<file path="src/rtl/matrix_decoder_pkg.sv">
// Shared definitions for the 5x5 bit-matrix slice decoder.
// Build option: PARITY_CHECK_EN adds a trailing even-parity bit per slice.
package matrix_decoder_pkg;

  localparam int unsigned SLICE_W = 25;
  localparam int unsigned ROW_W   = 5;

  typedef enum logic [1:0] {
    ST_IDLE  = 2'd0,
    ST_SHIFT = 2'd1,
    ST_PAR   = 2'd2,
    ST_OUT   = 2'd3
  } state_t;

  // Encoded bit index that holds plain bit (row y, column x): undoes the row rotation.
  function automatic int unsigned decode_idx(input int unsigned y, input int unsigned x);
    return ROW_W * y + ((x + ROW_W - y) % ROW_W);
  endfunction

endpackage

</file>
<file path="src/rtl/matrix_unpermute.sv">
// Combinational row-unrotate of one encoded 25-bit slice.
// Build option: none (PARITY_CHECK_EN does not affect this block).
module matrix_unpermute
  import matrix_decoder_pkg::*;
(
  input  logic [SLICE_W-1:0] enc,
  output logic [SLICE_W-1:0] plain
);

  // Pure wiring: each plain bit picks its rotated source bit in the same row.
  for (genvar y = 0; y < ROW_W; y++) begin : g_row
    for (genvar x = 0; x < ROW_W; x++) begin : g_col
      assign plain[ROW_W*y + x] = enc[decode_idx(y, x)];
    end
  end

endmodule

</file>
<file path="src/rtl/matrix_decoder.sv">
// Serial-in 5x5 matrix slice decoder with valid/ready output and frame control.
// Build option: PARITY_CHECK_EN -> 26-bit slices with even parity, par_err reported.
module matrix_decoder
  import matrix_decoder_pkg::*;
#(
  parameter int unsigned NUM_SLICES  = 64,
  parameter int unsigned SLICE_CNT_W = 7
)
(
  input  logic               clk,
  input  logic               rst,
  input  logic               start,
  input  logic               sin,
  input  logic               sin_valid,
  output logic               sin_ready,
  output logic [SLICE_W-1:0] dout,
  output logic               dout_valid,
  input  logic               dout_ready,
  output logic               par_err,
  output logic               busy,
  output logic               done
);

  localparam int unsigned BIT_CNT_W = 5;
  localparam logic [BIT_CNT_W-1:0]   LAST_BIT   = BIT_CNT_W'(SLICE_W - 1);
  localparam logic [SLICE_CNT_W-1:0] LAST_SLICE = SLICE_CNT_W'(NUM_SLICES - 1);

  state_t                 state;
  logic [SLICE_W-1:0]     shreg;
  logic [BIT_CNT_W-1:0]   bit_cnt;
  logic [SLICE_CNT_W-1:0] slice_cnt;
`ifdef PARITY_CHECK_EN
  logic                   par_q;
`endif

  // Serial input is accepted only while collecting data or parity bits.
  assign sin_ready = (state == ST_SHIFT) || (state == ST_PAR);

  // Decoded slice is a pure function of the shift register.
  matrix_unpermute u_unpermute (
    .enc   (shreg),
    .plain (dout)
  );

`ifdef PARITY_CHECK_EN
  assign par_err = par_q;
`else
  assign par_err = 1'b0;
`endif

  // Frame FSM, deserialiser and counters with registered status outputs.
  always_ff @(posedge clk) begin
    if (!rst) begin
      state      <= ST_IDLE;
      shreg      <= '0;
      bit_cnt    <= '0;
      slice_cnt  <= '0;
      dout_valid <= 1'b0;
      busy       <= 1'b0;
      done       <= 1'b0;
`ifdef PARITY_CHECK_EN
      par_q      <= 1'b0;
`endif
    end else begin
      done <= 1'b0;
      case (state)
        ST_IDLE: begin
          if (start) begin
            state     <= ST_SHIFT;
            bit_cnt   <= '0;
            slice_cnt <= '0;
            busy      <= 1'b1;
`ifdef PARITY_CHECK_EN
            par_q     <= 1'b0;
`endif
          end
        end
        ST_SHIFT: begin
          if (sin_valid) begin
            shreg   <= {shreg[SLICE_W-2:0], sin};
            bit_cnt <= bit_cnt + BIT_CNT_W'(1);
            if (bit_cnt == LAST_BIT) begin
`ifdef PARITY_CHECK_EN
              state      <= ST_PAR;
`else
              state      <= ST_OUT;
              dout_valid <= 1'b1;
`endif
            end
          end
        end
`ifdef PARITY_CHECK_EN
        ST_PAR: begin
          if (sin_valid) begin
            par_q      <= (^shreg) ^ sin;
            state      <= ST_OUT;
            dout_valid <= 1'b1;
          end
        end
`endif
        ST_OUT: begin
          if (dout_ready) begin
            dout_valid <= 1'b0;
            if (slice_cnt == LAST_SLICE) begin
              state <= ST_IDLE;
              busy  <= 1'b0;
              done  <= 1'b1;
            end else begin
              state     <= ST_SHIFT;
              slice_cnt <= slice_cnt + SLICE_CNT_W'(1);
              bit_cnt   <= '0;
`ifdef PARITY_CHECK_EN
              par_q     <= 1'b0;
`endif
            end
          end
        end
        default: state <= ST_IDLE;
      endcase
    end
  end

endmodule

</file>
<file path="config.mk">
export PLATFORM = ihp-sg13g2
export DESIGN_NAME = matrix_decoder
export DESIGN_NICKNAME = d
export VERILOG_FILES = /design/src/rtl/matrix_decoder_pkg.sv /design/src/rtl/matrix_unpermute.sv /design/src/rtl/matrix_decoder.sv
export SDC_FILE = /design/constraint.sdc
export NUM_CORES = 1
export LEC_CHECK = 0
export ABC_AREA = 1
export BUFFER_PORTS_ARGS = -buffer_cell sg13g2_buf_2
export CORE_UTILIZATION = 23
export DETAILED_ROUTE_END_ITERATION = 10
export GPL_TIMING_DRIVEN = 1
export SYNTH_ARGS = -nofsm -noshare
export SYNTH_HDL_FRONTEND = slang
export SYNTH_SLANG_ARGS = --single-unit
export TNS_END_PERCENT = 50
</file>
<file path="constraint.sdc">
create_clock -name clk -period 1.3 [get_ports clk]
set_clock_uncertainty 0.2 [all_clocks]
set_input_delay 0.195 -clock clk [delete_from_list [all_inputs] [get_ports clk]]
set_output_delay 0.195 -clock clk [all_outputs]
set_load 0.03 [all_outputs]
</file>
==> flow_results.xml, run 1 <==
<?xml version="1.0" encoding="UTF-8"?>
<metrics>
  <group name="synth">
    <metric name="yosys.area.top_type" unit="">sg13g2_dfrbpq_1</metric>
    <metric name="synth_comb_area_leader" unit="">simple AND/OR/NAND/NOR gates</metric>
    <metric name="yosys_warnings" unit="">1</metric>
    <metric name="synth.mux.area_fraction" unit="%">0</metric>
    <metric name="synth_sequential_area_ratio" unit="%">55.5</metric>
    <metric name="synth_simple_gate_area_share" unit="%">19.6</metric>
    <metric name="netlist.area_leader.share" unit="%">55.5</metric>
    <metric name="synth_area" unit="um^2">3710</metric>
    <metric name="xor_and_xnor_area_share_after_synthesis" unit="%">0</metric>
    <metric name="synthesis.area_per_instance" unit="um^2">15.3</metric>
    <metric name="ffs_latches_synth" unit="">42</metric>
    <metric name="synth.lib_cells_used.distinct" unit="">24</metric>
    <metric name="syn-instance-count" unit="">243</metric>
    <metric name="synth_top_cells_by_area" unit="">sg13g2_dfrbpq_1 (56%), sg13g2_a21oi_1 (9.5%), sg13g2_o21ai_1 (7.1%)</metric>
    <metric name="synth_compound_gate_area_share" unit="%">17.0</metric>
  </group>
  <group name="clock_network">
    <metric name="htreeDepth" unit="">3</metric>
    <metric name="tritoncts" unit="">built</metric>
    <metric name="clk_pin_slew_worst_paths" unit="ps">50</metric>
    <metric name="clock_tree.root_cell" unit="">sg13g2_buf_4</metric>
    <metric name="cts-buffers-inserted" unit="">9</metric>
    <metric name="clock_latency_on_the_worst_skew_pair" unit="ps">220</metric>
    <metric name="max-clock-path-buffers" unit="">2</metric>
    <metric name="cts_sink_count" unit="">42</metric>
  </group>
  <group name="worst_setup_path">
    <metric name="critical_path.startpoint" unit="">slice_cnt[0]$_SDFFE_PN0P_</metric>
    <metric name="worst-r2r-setup-slack" unit="ps">30</metric>
    <metric name="timing.critical_path.max_delay_family" unit="">simple AND/OR/NAND/NOR gates</metric>
    <metric name="r2r.worst_path.cells" unit="">8</metric>
    <metric name="cp_num_buf_inv" unit="">0</metric>
    <metric name="worst_ep_arrival_time" unit="ps">1170</metric>
    <metric name="setup.worst_path.end" unit="">slice_cnt[3]$_SDFFE_PN0P_</metric>
    <metric name="cp_num_cells" unit="">8</metric>
    <metric name="critical-path-top-cell-by-count" unit="">sg13g2_nand2_2</metric>
    <metric name="crit_path_max_incr_delay" unit="ps">210</metric>
    <metric name="crit-reg2reg-capture" unit="">slice_cnt[3]$_SDFFE_PN0P_</metric>
    <metric name="criticalPathCategory" unit="">flop to flop</metric>
    <metric name="critical_path.cell_chain" unit="">nand2_2, nor3_2, nand4_1, nand2_2, nand2_2, nand2_2, nand2_1, a21oi_2</metric>
    <metric name="timing.critical_path.from_type" unit="">flop</metric>
    <metric name="crit_slowest_cell" unit="">sg13g2_dfrbpq_2</metric>
    <metric name="timing.critical_path.to_type" unit="">flop</metric>
    <metric name="path_max_fanout" unit="">6</metric>
    <metric name="worstPathRequired" unit="ps">1200</metric>
    <metric name="worst_r2r_startpoint" unit="">slice_cnt[0]$_SDFFE_PN0P_</metric>
  </group>
  <group name="pwr">
    <metric name="max-vdd-ir-drop" unit="mV">24.8</metric>
    <metric name="total_switching_power" unit="uW">958</metric>
    <metric name="power.density_cell_area" unit="nW/um^2">749</metric>
    <metric name="cell_internal_pwr" unit="mW">2.65</metric>
    <metric name="power.share.combinational" unit="%">24.8</metric>
    <metric name="post-layout-total-power" unit="mW">3.61</metric>
    <metric name="netSwitchingFraction" unit="%">26.6</metric>
    <metric name="seq_power_share" unit="%">59.3</metric>
    <metric name="power.clock.fraction" unit="%">15.9</metric>
    <metric name="power_leakage" unit="nW">693</metric>
  </group>
  <group name="detailed_routing">
    <metric name="number_of_vias_in_the_routed_layout" unit="">1823</metric>
    <metric name="wire_per_inst" unit="um">19.1</metric>
    <metric name="first_pass_iteration_count_of_the_detailed_router" unit="">4</metric>
    <metric name="drt-vias-per-instance" unit="">5.01</metric>
    <metric name="wl_metal4" unit="um">82</metric>
    <metric name="metal3_wirelength" unit="mm">3.17</metric>
    <metric name="drc" unit="">0</metric>
    <metric name="detail_route.iter0.violations" unit="">72</metric>
    <metric name="wl_metal2" unit="mm">3.69</metric>
    <metric name="routed_wirelength" unit="mm">6.94</metric>
    <metric name="drt.antenna.violating_nets" unit="">0</metric>
  </group>
  <group name="floorplan">
    <metric name="die_width" unit="um">162</metric>
    <metric name="ios" unit="">36</metric>
    <metric name="rows" unit="">33</metric>
    <metric name="fp.coreArea" unit="um^2">15700</metric>
    <metric name="initial_cell_density_of_the_core" unit="%">23.5</metric>
    <metric name="die_height" unit="um">162</metric>
    <metric name="n_tap_cell" unit="">0</metric>
    <metric name="floorplan.die_area" unit="um^2">26200</metric>
  </group>
  <group name="placed_design">
    <metric name="io_buffers" unit="">34</metric>
    <metric name="placement.cell_area" unit="um^2">4510</metric>
    <metric name="place_congestion" unit="">0.489</metric>
    <metric name="hpwl" unit="mm">5.43</metric>
    <metric name="post-place-cells" unit="">337</metric>
  </group>
  <group name="timing">
    <metric name="setup_tns_final" unit="ps">0</metric>
    <metric name="fanout_violations" unit="">0</metric>
    <metric name="maxClockFrequency" unit="GHz">0.790</metric>
    <metric name="tightestPinTransition" unit="ps">221</metric>
    <metric name="max-slew-margin-rel" unit="%">91.2</metric>
    <metric name="period_minus_slack" unit="ps">1270</metric>
    <metric name="timing_hold_violations_final" unit="">0</metric>
    <metric name="period_share" unit="%">97.3</metric>
    <metric name="final_max_slew_viol_count" unit="">0</metric>
    <metric name="setup_viol" unit="">0</metric>
    <metric name="setup_repair_after_global_routing_missed_its_margin" unit="">true</metric>
  </group>
  <group name="layout">
    <metric name="drive_above_1_share" unit="%">22.0</metric>
    <metric name="most_common_cell_after_layout_fill_and_taps_aside" unit="">sg13g2_tiehi</metric>
    <metric name="num-fill-cells" unit="">1096</metric>
    <metric name="finish.utilization" unit="%">30.6</metric>
    <metric name="antenna_cells" unit="">0</metric>
    <metric name="most-common-layout-cells" unit="">sg13g2_tiehi (42), sg13g2_buf_2 (38), sg13g2_a21oi_1 (37), sg13g2_dfrbpq_1 (36), sg13g2_inv_1 (34)</metric>
    <metric name="post-route-cell-area" unit="um^2">4820</metric>
    <metric name="stdcell_count" unit="">364</metric>
    <metric name="final_net_count" unit="">366</metric>
    <metric name="area_growth" unit="%">30.0</metric>
  </group>
  <group name="global_routing">
    <metric name="grt_remaining_overflow" unit="">0</metric>
    <metric name="grt_pass1_vias" unit="">1880</metric>
    <metric name="grt_max_degree" unit="">9</metric>
    <metric name="grt_first_pass_wirelength" unit="mm">11.1</metric>
    <metric name="grt_usage" unit="%">3.75</metric>
    <metric name="antenna_found_initial" unit="">0</metric>
  </group>
  <group name="hold_path">
    <metric name="worstHoldPathCells" unit="">4</metric>
    <metric name="min_path_type" unit="">input port to flop</metric>
  </group>
  <group name="flow_run">
    <metric name="max_cap_viols" unit="">0</metric>
  </group>
  <group name="outcome">
    <metric name="outcome" unit="">complete, no violations</metric>
  </group>
</metrics>
## worst min path at each step
stage / startpoint / to / slack, ps
floorplan: slice_cnt[3]$_SDFFE_PN0P_ / slice_cnt[3]$_SDFFE_PN0P_ / 90
global placement: dout_valid$_SDFFE_PN0P_ / dout_valid$_SDFFE_PN0P_ / 80
detailed placement: dout_valid$_SDFFE_PN0P_ / dout_valid$_SDFFE_PN0P_ / 80
CTS: dout_ready / state[1]$_SDFFE_PN0P_ / 20
global route: dout_ready / state[1]$_SDFFE_PN0P_ / 40
finish: dout_ready / state[1]$_SDFFE_PN0P_ / 30
## cell families (layout without fill, tap and decap cells)
logic type | Yosys count | after routing
buffers and inverters | 44 | 124
flip-flops | 42 | 42
other | 2 | 43
AND/OR/NAND/NOR | 86 | 86
AO/OA/AOI/OAI | 69 | 69
## flip-flops by register name (all words and copies together) (netlist names)
| register | cells |
|---|---|
| shreg | 25 |
| slice_cnt | 7 |
| bit_cnt | 5 |
| state | 2 |
| busy | 1 |
| done | 1 |
| dout_valid | 1 |
## cells in the mapped netlist, drive strengths merged
cell / n
dfrbpq: 42
nor2b: 2
nor3: 8
nor2: 25
nand2: 31
nand4: 1
nand3: 14
buf: 9
inv: 35
tiehi: 1
nand2b: 3
o21ai: 29
a21oi: 40
tielo: 1
nor4: 1
nand3b: 1
## layer usage
metal	vias to the layer above	part of all wire, %	global-route usage (%)
Metal1	1027	-	-
Metal2	780	53	8.96
Metal3	16	46	6.31
Metal4	0	1.2	0.0346
Metal5	-	0	0
## tightest hold or removal path, stage by stage
cell and delay [ps]:
sg13g2_buf_2 50, sg13g2_inv_1 50, sg13g2_nand2_1 60, sg13g2_a21oi_1 60
## power groups by stage
stage	logic (mW)	clock network [mW]	registers (mW)
after global placement	0.844	0	2.15
after global routing	1.00	0.656	2.15
after detailed placement	0.853	0	2.16
final	0.895	0.572	2.14
after CTS	0.863	0.603	2.13
after floorplan	0.426	0	2.26
## layout make-up
| cell class | count | area [um^2] | share of cell area, % |
|---|---|---|---|
| clock inverter | 6 | 32.7 | 0.678 |
| multi-input combinational | 155 | 1380 | 28.6 |
| inverter | 35 | 214 | 4.44 |
| sequential | 42 | 2070 | 42.9 |
| timing repair buffer | 74 | 680 | 14.1 |
| clock buffer | 9 | 131 | 2.71 |
| tie | 43 | 312 | 6.48 |
## per-stage QoR
step / worst slack (ps) / hold WS, ps
after global routing: -54.2 / 36.4
after floorplan: 47.5 / 89.2
after detailed placement: 44.8 / 79.4
final: 34.7 / 30.6
after global placement: 59.6 / 76.0
after CTS: 19.6 / 24.4
## what timing repair did
item,in CTS,in global routing
hold buffers,2,0
endpoints found under the setup margin,0,18
resized for setup,0,13
setup buffers,0,10
endpoints found under the hold margin,2,0
Power figures use the tool's default switching activity.
==> run 2, diff against run 1 <==
- CORE_MARGIN: unset -> 25
==> run 2 against run 1 <==
  * Die area grew 19%
  * Maximum frequency shrank 2.2%
  * Combinational power grew 4.4%
  * Design area grew 0.94%
  * Power grew 1.1%
  * Hold slack lost 4.8 ps
  * Final cell count grew 1.4%
  * First-iteration DRC count grew 21%
  * Critical path type unchanged
  * Critical endpoint is now slice_cnt[1]$_SDFFE_PN0P_
  * Largest cell class unchanged
==> flow_results.xml, run 2 (synthesis results as in run 1) <==
<?xml version="1.0" encoding="UTF-8"?>
<metrics>
  <group name="outcome">
    <metric name="outcome" unit="">complete, no violations</metric>
  </group>
  <group name="layout">
    <metric name="drive_above_1_share" unit="%">24.4</metric>
    <metric name="post-route-cell-area" unit="um^2">4860</metric>
    <metric name="biggestRegsByFlops" unit="">shreg: 25 flops, slice_cnt: 7 flops, bit_cnt: 5 flops</metric>
    <metric name="area_growth" unit="%">31.2</metric>
    <metric name="most-common-layout-cells" unit="">sg13g2_tiehi (42), sg13g2_buf_2 (40), sg13g2_a21oi_1 (38), sg13g2_dfrbpq_1 (36)</metric>
    <metric name="num-fill-cells" unit="">1085</metric>
    <metric name="antenna_cells" unit="">0</metric>
    <metric name="largest_register_ff_count" unit="">25</metric>
    <metric name="most_common_cell_after_layout_fill_and_taps_aside" unit="">sg13g2_tiehi</metric>
    <metric name="largest-register" unit="">shreg</metric>
    <metric name="final_net_count" unit="">371</metric>
  </group>
  <group name="timing">
    <metric name="setup_tns_final" unit="ps">0</metric>
    <metric name="setup_repair_after_global_routing_missed_its_margin" unit="">true</metric>
    <metric name="maxClockFrequency" unit="GHz">0.773</metric>
    <metric name="max-slew-margin-rel" unit="%">92.6</metric>
    <metric name="fanout_violations" unit="">0</metric>
    <metric name="setup_viol" unit="">0</metric>
    <metric name="final_max_slew_viol_count" unit="">0</metric>
    <metric name="period_share" unit="%">99.5</metric>
    <metric name="timing_hold_violations_final" unit="">0</metric>
    <metric name="tightestPinTransition" unit="ps">186</metric>
    <metric name="period_minus_slack" unit="ps">1290</metric>
  </group>
  <group name="global_routing">
    <metric name="grt_usage" unit="%">3.17</metric>
    <metric name="grt_max_degree" unit="">9</metric>
    <metric name="gr-usage-metal3" unit="%">5.09</metric>
    <metric name="globalRoutemetal2Util" unit="%">7.90</metric>
    <metric name="gr-usage-metal4" unit="%">0</metric>
    <metric name="grt_first_pass_wirelength" unit="mm">11.0</metric>
    <metric name="grt_remaining_overflow" unit="">0</metric>
    <metric name="grt_busiest_layer" unit="">Metal2</metric>
    <metric name="grt_pass1_vias" unit="">1781</metric>
    <metric name="antenna_found_initial" unit="">0</metric>
  </group>
  <group name="pwr">
    <metric name="max-vdd-ir-drop" unit="mV">8.98</metric>
    <metric name="power.density_cell_area" unit="nW/um^2">750</metric>
    <metric name="post-layout-total-power" unit="mW">3.65</metric>
    <metric name="power_leakage" unit="nW">692</metric>
  </group>
  <group name="worst_setup_path">
    <metric name="path_max_fanout" unit="">5</metric>
    <metric name="criticalPathCategory" unit="">flop to flop</metric>
    <metric name="worst_ep_arrival_time" unit="ps">1200</metric>
    <metric name="r2r.worst_path.cells" unit="">9</metric>
    <metric name="critical_path.startpoint" unit="">slice_cnt[1]$_SDFFE_PN0P_</metric>
    <metric name="timing.critical_path.to_type" unit="">flop</metric>
    <metric name="timing.critical_path.from_type" unit="">flop</metric>
    <metric name="worst_r2r_startpoint" unit="">slice_cnt[1]$_SDFFE_PN0P_</metric>
    <metric name="worstPathRequired" unit="ps">1210</metric>
  </group>
  <group name="detailed_routing">
    <metric name="number_of_vias_in_the_routed_layout" unit="">1852</metric>
    <metric name="detail_route.iter0.violations" unit="">87</metric>
    <metric name="first_pass_iteration_count_of_the_detailed_router" unit="">4</metric>
    <metric name="drc" unit="">0</metric>
    <metric name="wire_per_inst" unit="um">20.1</metric>
    <metric name="drt-vias-per-instance" unit="">5.02</metric>
    <metric name="drt.antenna.violating_nets" unit="">0</metric>
    <metric name="routed_wirelength" unit="mm">7.42</metric>
  </group>
  <group name="clock_network">
    <metric name="max-clock-path-buffers" unit="">2</metric>
    <metric name="cts-buffers-inserted" unit="">9</metric>
    <metric name="cts_sink_count" unit="">42</metric>
    <metric name="clock_tree.root_cell" unit="">sg13g2_buf_4</metric>
    <metric name="tritoncts" unit="">built</metric>
    <metric name="htreeDepth" unit="">3</metric>
    <metric name="clock_latency_on_the_worst_skew_pair" unit="ps">230</metric>
    <metric name="clk_pin_slew_worst_paths" unit="ps">50</metric>
  </group>
  <group name="placed_design">
    <metric name="hpwl" unit="mm">5.57</metric>
    <metric name="place_congestion" unit="">0.496</metric>
    <metric name="io_buffers" unit="">34</metric>
    <metric name="placement.cell_area" unit="um^2">4470</metric>
  </group>
  <group name="floorplan">
    <metric name="rows" unit="">33</metric>
    <metric name="die_height" unit="um">177</metric>
    <metric name="floorplan.die_area" unit="um^2">31300</metric>
    <metric name="ios" unit="">36</metric>
    <metric name="fp.coreArea" unit="um^2">15700</metric>
    <metric name="die_width" unit="um">177</metric>
    <metric name="initial_cell_density_of_the_core" unit="%">23.5</metric>
    <metric name="n_tap_cell" unit="">0</metric>
  </group>
  <group name="hold_path">
    <metric name="min_path_type" unit="">input port to flop</metric>
    <metric name="worstHoldStart" unit="">dout_ready</metric>
    <metric name="worstHoldPathCells" unit="">4</metric>
  </group>
  <group name="flow_run">
    <metric name="max_cap_viols" unit="">0</metric>
  </group>
</metrics>
[run 2: changes by cell type in the layout (fill, tap and decap cells not counted), moves of 3 or more]
cell and change:
sg13g2_buf_1 +3, sg13g2_buf_4 +3, sg13g2_buf_8 -3, sg13g2_nand2_1 -4, sg13g2_nand2_2 +4, sg13g2_nor2_1 -4
sg13g2_nor2_2 +4
[run 2: timing repair]
item | CTS | global route
setup buffers | 7 | 9
gates cloned | 0 | 0
gates resized for setup | 2 | 23
pin swaps | 3 | 6
endpoints found under the setup margin | 7 | 29
hold endpoints to repair | 3 | 0
hold buffers | 2 | 0
[run 2: cell type report]
class | instances | area [um^2] | area share, %
sequential | 42 | 2070 | 42.5
multi-input combinational | 155 | 1400 | 28.8
timing repair buffer | 79 | 693 | 14.3
tie | 43 | 312 | 6.42
inverter | 35 | 223 | 4.59
clock buffer | 9 | 131 | 2.69
clock inverter | 6 | 32.7 | 0.672
[run 2: per-stage QoR]
stage               hold WS [ps]  std cells  setup WS, ps  utilization [%]
floorplan                   89.2        284          47.5                -
CTS                         19.4        360          4.30             29.9
finish                      25.8        369          6.53             30.9
detailed placement          90.0        336         -14.2             28.4
global route                16.5        369         -85.8             30.9
global placement            85.3        336         -3.83             28.4
[run 2: final timing paths]
| path | to | slack (ps) |
|---|---|---|
| worst min-delay path | state[1]$_SDFFE_PN0P_ | 30 |
| worst min register to register | shreg[2]$_SDFFE_PN0P_ | 100 |
| worst max register to register | slice_cnt[1]$_SDFFE_PN0P_ | 7 |
| worst max-delay path | slice_cnt[1]$_SDFFE_PN0P_ | 7 |
[run 2: routing by layer]
metal | wire (um) | share of wire [%]
Metal2 | 4200 | 57
Metal3 | 3140 | 42
Metal4 | 76 | 1.0
Metal5 | 0 | 0
[run 2: where the power goes]
part           total [mW]  switching, mW  internal (mW)
sequential           2.15          0.103           2.04
clock               0.569          0.300          0.268
combinational       0.934          0.587          0.347
[run 2: worst max-delay path, stage by stage (launching register included)]
cell,delay [ps]
sg13g2_dfrbpq_2,210
sg13g2_nand2_2,60
sg13g2_nor3_2,80
sg13g2_nand4_1,180
sg13g2_nand2_2,90
sg13g2_nand2_2,100
sg13g2_buf_1,100
sg13g2_nand3_1,50
sg13g2_nand2_1,50
sg13g2_nor2_1,50
==> run 3, diff against run 2 <==
- CORE_UTILIZATION: 23 -> 50
- PLACE_DENSITY: unset -> 0.77
==> run 3 against run 2 <==
  * Maximum frequency increased by 0.61%
  * Via count increased by 3.3%
  * Sequential cell count unchanged
  * Utilization increased by 37 points
==> flow_results.xml, run 3 (synthesis results as in run 1) <==
<?xml version="1.0" encoding="UTF-8"?>
<metrics>
  <group name="outcome">
    <metric name="outcome" unit="">complete, no violations</metric>
  </group>
  <group name="clock_network">
    <metric name="clock_tree.root_cell" unit="">sg13g2_buf_4</metric>
    <metric name="clock_latency_on_the_worst_skew_pair" unit="ps">220</metric>
    <metric name="cts_sink_count" unit="">42</metric>
    <metric name="htreeDepth" unit="">3</metric>
    <metric name="clk_pin_slew_worst_paths" unit="ps">50</metric>
    <metric name="cts-buffers-inserted" unit="">9</metric>
    <metric name="max-clock-path-buffers" unit="">2</metric>
    <metric name="tritoncts" unit="">built</metric>
  </group>
  <group name="hold_path">
    <metric name="worstHoldPathCells" unit="">4</metric>
    <metric name="min_path_type" unit="">input port to flop</metric>
  </group>
  <group name="floorplan">
    <metric name="rows" unit="">22</metric>
    <metric name="ios" unit="">36</metric>
    <metric name="die_width" unit="um">136</metric>
    <metric name="n_tap_cell" unit="">0</metric>
    <metric name="floorplan.die_area" unit="um^2">18500</metric>
    <metric name="initial_cell_density_of_the_core" unit="%">52.2</metric>
    <metric name="die_height" unit="um">136</metric>
    <metric name="fp.coreArea" unit="um^2">7110</metric>
  </group>
  <group name="global_routing">
    <metric name="grt_remaining_overflow" unit="">0</metric>
    <metric name="grt_first_pass_wirelength" unit="mm">10.9</metric>
    <metric name="grt_pass1_vias" unit="">1821</metric>
    <metric name="antenna_found_initial" unit="">0</metric>
    <metric name="grt_usage" unit="%">5.38</metric>
    <metric name="grt_max_degree" unit="">9</metric>
  </group>
  <group name="timing">
    <metric name="final_max_slew_viol_count" unit="">0</metric>
    <metric name="max-slew-margin-rel" unit="%">90.8</metric>
    <metric name="period_share" unit="%">98.9</metric>
    <metric name="setup_viol" unit="">0</metric>
    <metric name="setup_repair_after_global_routing_missed_its_margin" unit="">true</metric>
    <metric name="timing_hold_violations_final" unit="">0</metric>
    <metric name="fanout_violations" unit="">0</metric>
    <metric name="maxClockFrequency" unit="GHz">0.778</metric>
    <metric name="final_critical_path_setup_slack" unit="ps">14.4</metric>
    <metric name="period_minus_slack" unit="ps">1290</metric>
    <metric name="tightestPinTransition" unit="ps">231</metric>
  </group>
  <group name="layout">
    <metric name="largest_register_ff_count" unit="">25</metric>
    <metric name="drive_above_1_share" unit="%">23.1</metric>
    <metric name="area_growth" unit="%">29.4</metric>
    <metric name="final_net_count" unit="">366</metric>
    <metric name="post-route-cell-area" unit="um^2">4800</metric>
    <metric name="most-common-layout-cells" unit="">sg13g2_tiehi (42), sg13g2_buf_2 (42), sg13g2_a21oi_1 (38), sg13g2_dfrbpq_1 (36), sg13g2_inv_1 (34)</metric>
    <metric name="largest-register" unit="">shreg</metric>
    <metric name="num-fill-cells" unit="">379</metric>
    <metric name="antenna_cells" unit="">0</metric>
    <metric name="biggestRegsByFlops" unit="">shreg: 25 flops, slice_cnt: 7 flops, bit_cnt: 5 flops</metric>
  </group>
  <group name="worst_setup_path">
    <metric name="worstPathRequired" unit="ps">1200</metric>
    <metric name="path_max_fanout" unit="">6</metric>
    <metric name="setup.worst_path.end" unit="">bit_cnt[1]$_SDFFE_PN0P_</metric>
    <metric name="crit-reg2reg-capture" unit="">bit_cnt[1]$_SDFFE_PN0P_</metric>
    <metric name="timing.critical_path.to_type" unit="">flop</metric>
    <metric name="timing.critical_path.from_type" unit="">flop</metric>
    <metric name="worst_ep_arrival_time" unit="ps">1190</metric>
    <metric name="r2r.worst_path.cells" unit="">9</metric>
    <metric name="worst-r2r-setup-slack" unit="ps">10</metric>
    <metric name="critical_path.startpoint" unit="">slice_cnt[1]$_SDFFE_PN0P_</metric>
    <metric name="criticalPathCategory" unit="">flop to flop</metric>
    <metric name="worst_r2r_startpoint" unit="">slice_cnt[1]$_SDFFE_PN0P_</metric>
  </group>
  <group name="detailed_routing">
    <metric name="drt-vias-per-instance" unit="">5.26</metric>
    <metric name="detail_route.iter0.violations" unit="">184</metric>
    <metric name="drt.antenna.violating_nets" unit="">0</metric>
    <metric name="metal3_wirelength" unit="mm">2.96</metric>
    <metric name="wl_metal4" unit="um">322</metric>
    <metric name="wl_metal2" unit="mm">3.92</metric>
    <metric name="first_pass_iteration_count_of_the_detailed_router" unit="">4</metric>
    <metric name="number_of_vias_in_the_routed_layout" unit="">1913</metric>
    <metric name="wire_per_inst" unit="um">19.8</metric>
    <metric name="routed_wirelength" unit="mm">7.21</metric>
    <metric name="drc" unit="">0</metric>
  </group>
  <group name="placed_design">
    <metric name="placement.cell_area" unit="um^2">4430</metric>
    <metric name="hpwl" unit="mm">5.39</metric>
    <metric name="place_congestion" unit="">0.474</metric>
    <metric name="dp_slack" unit="ps">5.77</metric>
    <metric name="io_buffers" unit="">34</metric>
  </group>
  <group name="pwr">
    <metric name="max-vdd-ir-drop" unit="mV">6.56</metric>
    <metric name="post-layout-total-power" unit="mW">3.60</metric>
    <metric name="power_leakage" unit="nW">164</metric>
    <metric name="power.density_cell_area" unit="nW/um^2">751</metric>
  </group>
  <group name="flow_run">
    <metric name="max_cap_viols" unit="">0</metric>
  </group>
</metrics>
==> run 3: cell count changes in the layout (fill, tap and decap cells not counted) <==
cell | previous run | this run
sg13g2_buf_1 | 33 | 27
sg13g2_nor2_1 | 17 | 21
sg13g2_nor2_2 | 8 | 4
sg13g2_buf_2 | 40 | 42
sg13g2_buf_4 | 13 | 11
sg13g2_inv_4 | 5 | 3
sg13g2_dlygate4sd3_1 | 2 | 3
sg13g2_inv_1 | 33 | 34
sg13g2_inv_2 | 3 | 4
sg13g2_nand2_1 | 20 | 21
sg13g2_nand2_2 | 11 | 10
==> run 3: worst min path at each step <==
| stage | from | end | slack, ps |
|---|---|---|---|
| 6_report | dout_ready | dout_valid$_SDFFE_PN0P_ | 30 |
| 2_1_floorplan | slice_cnt[3]$_SDFFE_PN0P_ | slice_cnt[3]$_SDFFE_PN0P_ | 90 |
| 4_1_cts | dout_ready | dout_valid$_SDFFE_PN0P_ | 10 |
| 5_1_grt | dout_ready | dout_valid$_SDFFE_PN0P_ | 30 |
| 3_3_place_gp | dout_valid$_SDFFE_PN0P_ | dout_valid$_SDFFE_PN0P_ | 80 |
| 3_5_place_dp | dout_valid$_SDFFE_PN0P_ | dout_valid$_SDFFE_PN0P_ | 80 |
==> run 3: layout make-up <==
type | count | area (um^2) | share of cell area (%)
Sequential cell | 42 | 2070 | 43.1
Clock inverter | 6 | 32.7 | 0.681
Multi-Input combinational cell | 155 | 1380 | 28.9
Inverter | 35 | 214 | 4.46
Clock buffer | 9 | 131 | 2.72
Tie cell | 43 | 312 | 6.51
Timing Repair Buffer | 74 | 655 | 13.7
==> run 3: metrics by stage <==
step                setup TNS, ps  instances  hold slack (ps)  utilization (%)
floorplan                       0        284             89.2                -
global placement           -0.417        333             77.8             62.4
detailed placement              0        333             84.9             62.4
CTS                             0        354             12.2             65.7
global route                 -217        364             26.0             67.5
finish                          0        364             27.1             67.5
==> run 3: per-layer routing <==
layer	track usage [%]	vias to the layer above	part of all wire (%)
Metal5	0	-	0
Metal3	8.08	74	41
Metal2	14.1	816	54
Metal4	0	0	4.5
Metal1	-	1023	-
==> run 3: where the power goes <==
group	total [mW]	internal (mW)	switching (mW)
clock	0.560	0.268	0.292
sequential	2.14	2.04	0.0938
combinational	0.905	0.326	0.579
total	3.60	2.64	0.965
==> run 3: timing repair <==
| item | CTS | global route |
|---|---|---|
| endpoints found under the setup margin | 2 | 32 |
| setup buffers | 3 | 10 |
| endpoints found under the hold margin | 3 | 0 |
| hold buffers | 3 | 0 |
| gates resized for setup | 0 | 20 |
| pin swaps | 0 | 6 |
==> run 3: critical path: stages (launching register included) <==
cell and delay [ps]:
sg13g2_dfrbpq_2 200, sg13g2_nand2_2 70, sg13g2_nor3_2 90, sg13g2_nand4_1 160, sg13g2_nand2_2 80, sg13g2_nand2_2 110, sg13g2_buf_2 110, sg13g2_nand3_1 40
sg13g2_nand2_1 50, sg13g2_nor2_1 50
